$ cat src/rtl/res_tx.sv
// Result transmitter: pops 16-bit results from the result FIFO and streams each
// as two bytes (MSB first) over a byte-wide valid/ready link, one frame per start.
module res_tx #(
  parameter int NUM_RESULTS = 1352,
  parameter int CNT_W       = 11
) (
  input  logic             clk,
  input  logic             rst,
  input  logic             start,
  input  logic             fifo_empty,
  input  logic [15:0]      fifo_data,
  output logic             fifo_renable,
  output logic [7:0]       tx_data,
  output logic             tx_valid,
  input  logic             tx_ready,
  output logic             busy,
  output logic             done,
  output logic [CNT_W-1:0] res_count
);

  localparam logic [2:0] S_IDLE    = 3'd0;
  localparam logic [2:0] S_FETCH   = 3'd1;
  localparam logic [2:0] S_SEND_HI = 3'd2;
  localparam logic [2:0] S_SEND_LO = 3'd3;
  localparam logic [2:0] S_DONE    = 3'd4;

  // Counter value while the final result of the frame is in SEND_LO.
  localparam logic [CNT_W-1:0] LAST_IDX = CNT_W'(NUM_RESULTS - 1);

  logic [2:0]       state_q, state_d;
  logic [15:0]      hold_q, hold_d;
  logic [CNT_W-1:0] cnt_q, cnt_d;
  logic             pop_s;

  assign pop_s = (state_q == S_FETCH) && !fifo_empty;

  // Next-state, hold-register and result-counter logic.
  always_comb begin
    state_d = state_q;
    hold_d  = hold_q;
    cnt_d   = cnt_q;
    case (state_q)
      S_IDLE: begin
        if (start) begin
          state_d = S_FETCH;
          cnt_d   = {CNT_W{1'b0}};
        end else begin
          state_d = S_IDLE;
        end
      end
      S_FETCH: begin
        if (pop_s) begin
          hold_d  = fifo_data;
          state_d = S_SEND_HI;
        end else begin
          state_d = S_FETCH;
        end
      end
      S_SEND_HI: begin
        if (tx_ready) begin
          state_d = S_SEND_LO;
        end else begin
          state_d = S_SEND_HI;
        end
      end
      S_SEND_LO: begin
        if (tx_ready) begin
          cnt_d = cnt_q + {{(CNT_W-1){1'b0}}, 1'b1};
          if (cnt_q == LAST_IDX) begin
            state_d = S_DONE;
          end else begin
            state_d = S_FETCH;
          end
        end else begin
          state_d = S_SEND_LO;
        end
      end
      S_DONE: begin
        state_d = S_IDLE;
      end
      default: begin
        state_d = S_IDLE;
      end
    endcase
  end

  // State, hold and counter registers; reset discards any held result.
  always_ff @(posedge clk or posedge rst) begin
    if (rst) begin
      state_q <= S_IDLE;
      hold_q  <= 16'd0;
      cnt_q   <= {CNT_W{1'b0}};
    end else begin
      state_q <= state_d;
      hold_q  <= hold_d;
      cnt_q   <= cnt_d;
    end
  end

  // Outputs decode straight from the state register, so they are all zero in reset.
  always_comb begin
    tx_valid = 1'b0;
    tx_data  = 8'd0;
    busy     = 1'b0;
    done     = 1'b0;
    case (state_q)
      S_FETCH: begin
        busy = 1'b1;
      end
      S_SEND_HI: begin
        busy     = 1'b1;
        tx_valid = 1'b1;
        tx_data  = hold_q[15:8];
      end
      S_SEND_LO: begin
        busy     = 1'b1;
        tx_valid = 1'b1;
        tx_data  = hold_q[7:0];
      end
      S_DONE: begin
        done = 1'b1;
      end
      default: begin
        busy = 1'b0;
      end
    endcase
  end

  assign fifo_renable = pop_s;
  assign res_count    = cnt_q;

endmodule

$ cat config.mk
export PLATFORM = ihp-sg13g2
export DESIGN_NAME = res_tx
export DESIGN_NICKNAME = d
export VERILOG_FILES = /design/src/rtl/res_tx.sv
export SDC_FILE = /design/constraint.sdc
export NUM_CORES = 1
export LEC_CHECK = 0
export ABC_CLOCK_PERIOD_IN_PS = 1300
export BUFFER_PORTS_ARGS = -buffer_cell sg13g2_buf_2
export CAP_MARGIN = 20
export CORE_MARGIN = 20
export CORE_UTILIZATION = 53
export CTS_CLUSTER_SIZE = 5
export DETAILED_ROUTE_END_ITERATION = 16
export PLACE_DENSITY = 0.81
export SYNTH_ARGS = -nofsm -noshare
export SYNTH_HDL_FRONTEND = slang
export SYNTH_SLANG_ARGS = --single-unit
export TNS_END_PERCENT = 100
$ cat constraint.sdc
create_clock -name clk -period 1.3 [get_ports clk]
set_input_delay 0.26 -clock clk [delete_from_list [all_inputs] [get_ports clk]]
set_output_delay 0.26 -clock clk [all_outputs]
set_load 0.005 [all_outputs]
# [Word level (Yosys, flattened, before mapping)]
# Index checks and enable logic that the tools add are counted.
# Widths: inputs -> output; s select.
[word_totals] register_bits=30 latchBits=0 ram_bits=0 romBits=0 input_bits=21 elab_cells=32 mem_count=0
[op_classes] n_addsub=1 n_mul=0 div_mod_pow=0 magnitude_cmp=0 n_eq_ne=7 shift=0 muxes=13 bitwise=0 reduce_logical=8
[op_table] op="$mux 11" count=2
[op_table] op="$pmux 11 s2" count=1
[op_table] op="$pmux 8 s2" count=1
[op_table] op="$pmux 3 s4" count=1
[op_table] op="$add 11x1->11 const B" count=1
[op_table] op="$eq 11x11->1 const B" count=1
[op_table] op="$eq 3x2->1 const B" count=2
[op_table] op="$mux 3" count=2
[op_table] op="$mux 1" count=5
[op_table] op="$ne 2x2->1 const B" count=2
[op_table] op="$eq 3x1->1 const B" count=1
[op_table] op="$eq 3x3->1 const B" count=1
[op_table] op="$logic_not 3->1" count=1
[op_table] op="$reduce_and 3->1" count=1
[op_table] op="$reduce_or 3->1" count=1
[op_table] op="$mux 2" count=1
[op_table] op="$reduce_and 2->1" count=1
[op_table] op="$reduce_bool 2->1" count=1
[op_table] op="$reduce_or 2->1" count=1
[op_table] op="$logic_and 1x1->1" count=1
[op_table] op="$logic_not 1->1" count=1

# [Longest topological paths before layout]
# Gate-level depths: netlist (run 1).
[logic_depth] ltp_word=4 mapped_depth=5 ltp_nobuf=4

# [Worst setup path before layout (run 1)]
# Ideal clock, no wire load.
[synth_path] kind="reg2reg" startpoint="reg cnt_q[1] (netlist: res_count[1])" endpoint="reg cnt_q[10] (netlist: res_count[10])" setup_time_ns=0.122 arrival_ns=0.959 path_slack_ns=0.219 stages_incl_launch_ff=5 period_less_slack_ns=1.081 path_cell_list="dfrbpq_1 and4_1 nand4_1 nor4_2 mux2_1"
[synth_via] elab_chain_cells=3
[synth_lines] item="start, declared" line="32" rtl="logic [CNT_W-1:0] cnt_q, cnt_d;"
[synth_lines] item="start signal, assigned" line="92" rtl="cnt_q <= {CNT_W{1'b0}};"
[synth_lines] item="start signal, assigned" line="96" rtl="cnt_q <= cnt_d;"
[synth_lines] item="$add 11x1->11" line="68" rtl="cnt_d = cnt_q + {{(CNT_W-1){1'b0}}, 1'b1};"
[synth_lines] item="$mux 11" line="67" rtl="if (tx_ready) begin"
[synth_lines] item="$pmux 11 s2" line="42" rtl="case (state_q)"
# Every way passes these cells. The select of a mux whose other input is x is not followed.
# A chain may end at the register's enable or synchronous reset.

# [Final worst setup path (run 1)]
[layout_path] startpoint="reg state_q[0]" endpoint="out tx_data[0]"
[layout_via] elab_chain_cells=2 word_cells_on_any_way=3
[layout_lines] item="start, declared" line="30" rtl="logic [2:0] state_q, state_d;"
[layout_lines] item="start signal, assigned" line="94" rtl="state_q <= state_d;"
[layout_lines] item="$eq 3x2->1" line="106" rtl="case (state_q)"
[layout_lines] item="$pmux 8 s2 *" line="106"
[layout_lines] item="end, declared" line="13" rtl="output logic [7:0] tx_data,"
# Mark *: on every way between the ends. The rest lies on a longest branch, timed or not.

==> results of run 1 <==
per-stage QoR:
step                      utilization, %  power, mW
after global routing                69.9       3.54
after global placement              66.8       2.82
after CTS                           69.8       3.37
after floorplan                        -       2.48
after detailed placement            66.8       2.87
final                               69.9       3.37
state kept, by name (all words and copies together), names as in the netlist:
| register | flops |
|---|---|
| state_q | 3 |
| res_count | 11 |
| hold_q | 16 |
metal layers:
| metal | vias to the layer above | global-route usage [%] | routed length (um) |
|---|---|---|---|
| Metal5 | - | 0 | 0 |
| Metal4 | 0 | 0 | 72 |
| Metal3 | 21 | 9.76 | 2560 |
| Metal2 | 619 | 17.2 | 3090 |
| Metal1 | 694 | - | - |
how the worst max path moves through the flow:
stage / slack (ns) / cells past startpoint / endpoint
2_1_floorplan: 0.22 / 4 / res_count[10]
3_3_place_gp: 0.13 / 6 / res_count[8]
3_5_place_dp: 0.07 / 4 / res_count[8]
4_1_cts: 0.05 / 5 / tx_data[0]
5_1_grt: 0.003 / 5 / tx_data[0]
6_report: 0.07 / 5 / tx_data[0]
worst max-delay path, stage by stage (launching register included):
cell,delay (ns)
dfrbpq_1,0.23
buf_4,0.14
buf_2,0.12
nand2_1,0.09
a21oi_1,0.08
buf_2,0.09
cell usage after synthesis (all sizes together), types with 2 or more instances:
| master | count |
|---|---|
| or3 | 2 |
| and2 | 3 |
| nand2 | 13 |
| nor4 | 3 |
| nand2b | 12 |
| nor2b | 7 |
| a21oi | 13 |
| inv | 9 |
| and4 | 2 |
| mux2 | 25 |
| o21ai | 5 |
| nor2 | 15 |
| dfrbpq | 30 |
| buf | 9 |
| nor3 | 9 |
cell families (layout without fill, tap and decap cells):
kind of cell    count (synthesis)  count (layout)  synth area share (%)
compound gates                 18              18                  5.76
buf+inv                        18              83                  4.35
flops                          30              30                  51.8
mux                            25              25                  16.0
simple gates                   69              69                  22.1
where the power goes:
part	internal, mW	switching, mW
sequential	1.71	0.151
combinational	0.543	0.480
clock	0.257	0.222
total	2.51	0.853
cell type report:
type | count | share of cell area [%]
Clock buffer | 9 | 3.76
Clock inverter | 2 | 0.314
Inverter | 9 | 1.41
Multi-Input combinational cell | 112 | 35.8
Sequential cell | 30 | 42.3
Timing Repair Buffer | 63 | 16.4
timing repair:
action,in CTS,in global routing
pin swaps,0,1
hold buffers,0,0
setup endpoints to repair,5,6
resized for setup,2,2
gates cloned,0,0
setup buffers,0,0
==> results.yml, run 1 <==
critical_path:
  reg2reg_to: "res_count[8]"
  cp-end-kind: "output port"
  worstPathArrival_ns: 0.97
  cp_data_required_time_ns: 1.04
  r2r_slack_ns: 0.08
  path_class: "flop to output port"
  crit_start: "state_q[0]"
  start_kind: "flop"
  reg2reg_depth: 4
  r2r-start: "res_count[1]"
  worstPathMaxFanout: 8
timing:
  worst_pin_slew_ns: 0.297
  drv_fanout: 0
  period_minus_slack_ns: 1.23
  worst_slack_ns: 0.0736
  fin_crit_sh_pct: 94.3
  slew_headroom_pct: 88.2
  rsz0062_at_grt: "false"
  hold_viol: 0
  fin_setup_tns_ns: 0
  slew_viol_final: 0
  holdWs_ns: 0.234
  fmax_mhz: 815
  clock_skew_ns: 0.00462
  setup_viol: 0
die:
  start_util_pct: 57.1
  nWellTaps: 0
  die_w_um: 113
  die_h_um: 113
  io_pins: 44
  core.rowCount: 18
  die_area_um2: 12800
  coreArea_um2: 4960
clocking:
  cts.clk_slew.worst_paths_ns: 0.04
  cts_made_buffers: 9
  cts_root_buf: "buf_4"
  htreeDepth: 3
  cts_tree: "built"
  clock_latency_ns: 0.22
  numClockSinks: 30
  cts_buffer_depth: 2
cells_and_area:
  synthToLayoutAreaGrowth_pct: 22.4
  drive_gt1_share_pct: 28.0
  final_cells: 225
  final_area_um2: 3470
  final_common_cell: "buf_2"
  fin_nets: 246
  nFillCells: 232
  layout_common_cells: "buf_2 (48), dfrbpq_1 (30), mux2_1 (25)"
  multi_input_area_um2: 1240
  seq_area_um2: 1470
  antenna_cells: 0
run_status:
  status: "completed"
synth:
  post_synth_num_cell_types: 21
  synthCells: 160
  ys_warn_count: 1
  ys_ff_latch: 30
  synth_top_area_cell: "dfrbpq_1"
  synth_top_area_share_pct: 51.8
  synth-main-ff-cell: "dfrbpq_1"
  netlist_area_um2: 2840
  yosysSeqAreaShare_pct: 51.8
  syn_avg_cell_area_um2: 17.7
  synth.area.top_cells: "dfrbpq_1 (52%), mux2_1 (16%), a21oi_1 (4.2%), nor2_1 (3.8%), nand2b_1 (3.8%)"
  syn_nets: 181
power_and_ir_drop:
  ir_drop_uv: 5010
  p_leak_nw: 115
  power.density_nw_per_um2: 970
placement:
  numPortBuffers: 43
  dp.final_hpwl_um: 4500
  place_inst: 214
  place_area_um2: 3320
  dp_slack_ns: 0.0730
  routabilityCongestion: 0.512
global_route:
  grt_use_total_pct: 6.51
  antenna_found_initial: 0
  grt_pass1_wl_um: 8810
  grt_overflow: 0
  grt_pass1_vias: 1357
  grt_max_degree: 9
detailed_routing:
  drtAntennaViolNets: 0
  first_iter_violations: 91
  drc: 0
  detail_route.wl_per_cell_um: 25.4
  routed_via_density: 5.93
  routed_wl_um: 5720
  dr.pass1.iters: 4
  vias: 1334
hold_path:
  hold_start: "fifo_data[0]"
  holdPathEnd: "hold_q[0]"
  holdPathStages: 2
  min_path_type: "input port to flop"
flow_run:
  cap_violations: 0
(Power assumes the default switching activity.)
==> run 2, diff against run 1 <==
ABC_AREA = 1   (was not set)
CORE_UTILIZATION = 52   (was 53)
==> run 2 against run 1 <==
Final cell count increased by 2.2%. Area after synthesis decreased by 9.1%. Sequential cell count unchanged. Die area decreased by 4.8%. Critical endpoint is now fifo_renable. Fmax grew 0.61%. Power fell by 7.1%. Largest cell class unchanged. Final area is 5.3% lower. Via count down 5.7%. Clock power decreased by 2%.
==> results.yml, run 2 <==
critical_path:
  cp-end-kind: "output port"
  critPathSlowestCell: "dfrbpq_1"
  path_class: "flop to output port"
  worstPathArrival_ns: 0.96
  cp_cell_sequence: "inv_1 -> nor3_1 -> nand2_2 -> inv_1 -> buf_2"
  r2r_slack_ns: 0.12
  start_kind: "flop"
  worstPathMaxFanout: 5
  cp_data_required_time_ns: 1.04
  crit_path_frequent_cell: "inv_1"
  reg2reg_to: "res_count[10]"
  max_stage_delay_ns: 0.24
  reg2reg_depth: 10
  r2r-start: "state_q[1]"
hold_path:
  holdPathStages: 3
  min_path_type: "input port to flop"
  hold_start: "fifo_data[10]"
  holdPathEnd: "hold_q[10]"
synth:
  post_synth_num_cell_types: 20
  syn_nets: 180
  synth_top_area_share_pct: 57.0
  syn_avg_cell_area_um2: 16.2
  netlist_area_um2: 2580
  synth.area.top_cells: "dfrbpq_1 (57%), mux2_1 (5.6%), nand2_1 (5.3%), inv_1 (5.3%), nor2_1 (5.1%)"
  ys_ff_latch: 30
  ys_warn_count: 1
  synthCells: 159
  synth_top_area_cell: "dfrbpq_1"
  netlist_top_cells_count: "dfrbpq_1 (30), inv_1 (25), nand2_1 (19)"
  yosysSeqAreaShare_pct: 57.0
  yosysMostFrequentCell: "dfrbpq_1"
  synth-main-ff-cell: "dfrbpq_1"
global_route:
  grt_max_degree: 9
  grt_pass1_vias: 1303
  grt_pass1_wl_um: 8370
  grt_overflow: 0
  grt_use_total_pct: 6.27
  antenna_found_initial: 0
power_and_ir_drop:
  p_leak_nw: 97.0
  ir_drop_uv: 8360
  p_total_mw: 3.13
  power.density_nw_per_um2: 952
detailed_routing:
  drtAntennaViolNets: 0
  dr.pass1.iters: 4
  routed_via_density: 5.47
  drc: 0
  first_iter_violations: 71
  vias: 1258
  detail_route.wl_per_cell_um: 23.2
  routed_wl_um: 5330
placement:
  dp_slack_ns: 0.130
  place_area_um2: 3060
  place_inst: 212
  dp.final_hpwl_um: 4320
  routabilityCongestion: 0.536
  numPortBuffers: 43
clocking:
  htreeDepth: 3
  clock_latency_ns: 0.21
  cts_buffer_depth: 2
  cts_made_buffers: 9
  numClockSinks: 30
  cts_root_buf: "buf_4"
  cts_tree: "built"
  cts.clk_slew.worst_paths_ns: 0.04
timing:
  clock_skew_ns: 0.00319
  slew_headroom_pct: 91.0
  worst_pin_slew_ns: 0.225
  fmax_mhz: 820
  drv_fanout: 0
  period_minus_slack_ns: 1.22
  fin_crit_sh_pct: 93.8
  setup_viol: 0
  rsz0062_at_grt: "true"
  hold_viol: 0
  worst_slack_ns: 0.0810
  slew_viol_final: 0
cells_and_area:
  largest_register: "hold_q"
  synthToLayoutAreaGrowth_pct: 27.4
  final_util_pct: 73.0
  final_area_um2: 3290
  fin_nets: 251
  final_common_cell: "buf_2"
  drive_gt1_share_pct: 31.3
  final_cells: 230
  antenna_cells: 0
  largest_reg_flops: 16
  layout_common_cells: "buf_2 (44), dfrbpq_1 (28), inv_1 (26)"
die:
  die_w_um: 110
  nWellTaps: 0
  die_area_um2: 12200
  core.rowCount: 17
  start_util_pct: 57.3
  die_h_um: 110
  coreArea_um2: 4500
  io_pins: 44
flow_run:
  cap_violations: 0
run_status:
  status: "completed"
-- run 2: changes by cell type after synthesis, sizes merged, moves of 3 or more --
cell / previous run / this run
inv: 9 / 26
mux2: 25 / 8
nand2b: 12 / 1
nand2: 13 / 23
nand3: 1 / 7
o21ai: 5 / 11
buf: 9 / 4
nor2: 15 / 20
and2: 3 / 0
-- run 2: critical path: cells and delay by family, from the launching register on --
kind,cells,cell delay [ns]
buffers and inverters,3,0.22
DFF,1,0.24
and+or+nand+nor,2,0.29
-- run 2: how the worst max path moves through the flow --
stage / from / to / slack (ns) / cells after the start
finish: state_q[0] / fifo_renable / 0.08 / 5
CTS: state_q[1] / tx_data[3] / 0.03 / 8
floorplan: state_q[0] / fifo_renable / 0.26 / 6
global placement: state_q[1] / tx_data[4] / 0.19 / 8
global route: state_q[0] / res_count[6] / -0.004 / 9
detailed placement: state_q[1] / tx_data[3] / 0.13 / 8
-- run 2: metrics by stage --
step                 TNS, ns  hold slack, ns
floorplan                  0           0.271
global placement           0           0.281
detailed placement         0           0.286
CTS                        0           0.223
global route        -0.00427           0.219
finish                     0           0.229
-- run 2: power by group --
part	total, mW	switching (mW)	internal, mW
clock	0.471	0.214	0.257
combinational	0.875	0.441	0.434
sequential	1.78	0.106	1.68
total	3.13	0.760	2.37
-- run 2: cell type report --
class                   count  area, um2
clock inverters             2       10.9
flip-flops and latches     30       1470
multi-input cells          99        943
fillers                   212       1220
clock buffers               9        131
inverters                  26        145
repair buffers             64        582
-- run 2: cells by family (layout without fill, tap and decap cells) --
group	count (synthesis)	after routing	synth area share, %
AO/OA/AOI/OAI	22	22	7.74
buffers and inverters	30	101	6.83
flip-flops	30	30	57.0
multiplexers	8	8	5.63
AND/OR/NAND/NOR	69	69	22.8
-- run 2: metal layers --
metal / vias up / GRT usage, % / routed length [um]
Metal5: - / 0 / 0
Metal4: 0 / 0 / 82
Metal2: 565 / 17.4 / 3150
Metal3: 18 / 8.83 / 2100
Metal1: 675 / - / -
-- run 2: what timing repair did --
| item | in CTS | in global routing |
|---|---|---|
| setup buffers | 1 | 6 |
| setup endpoints to repair | 9 | 8 |
| pin swaps | 1 | 2 |
| endpoints found under the hold margin | 0 | 0 |
| hold buffers | 0 | 0 |
| gates resized for setup | 7 | 2 |
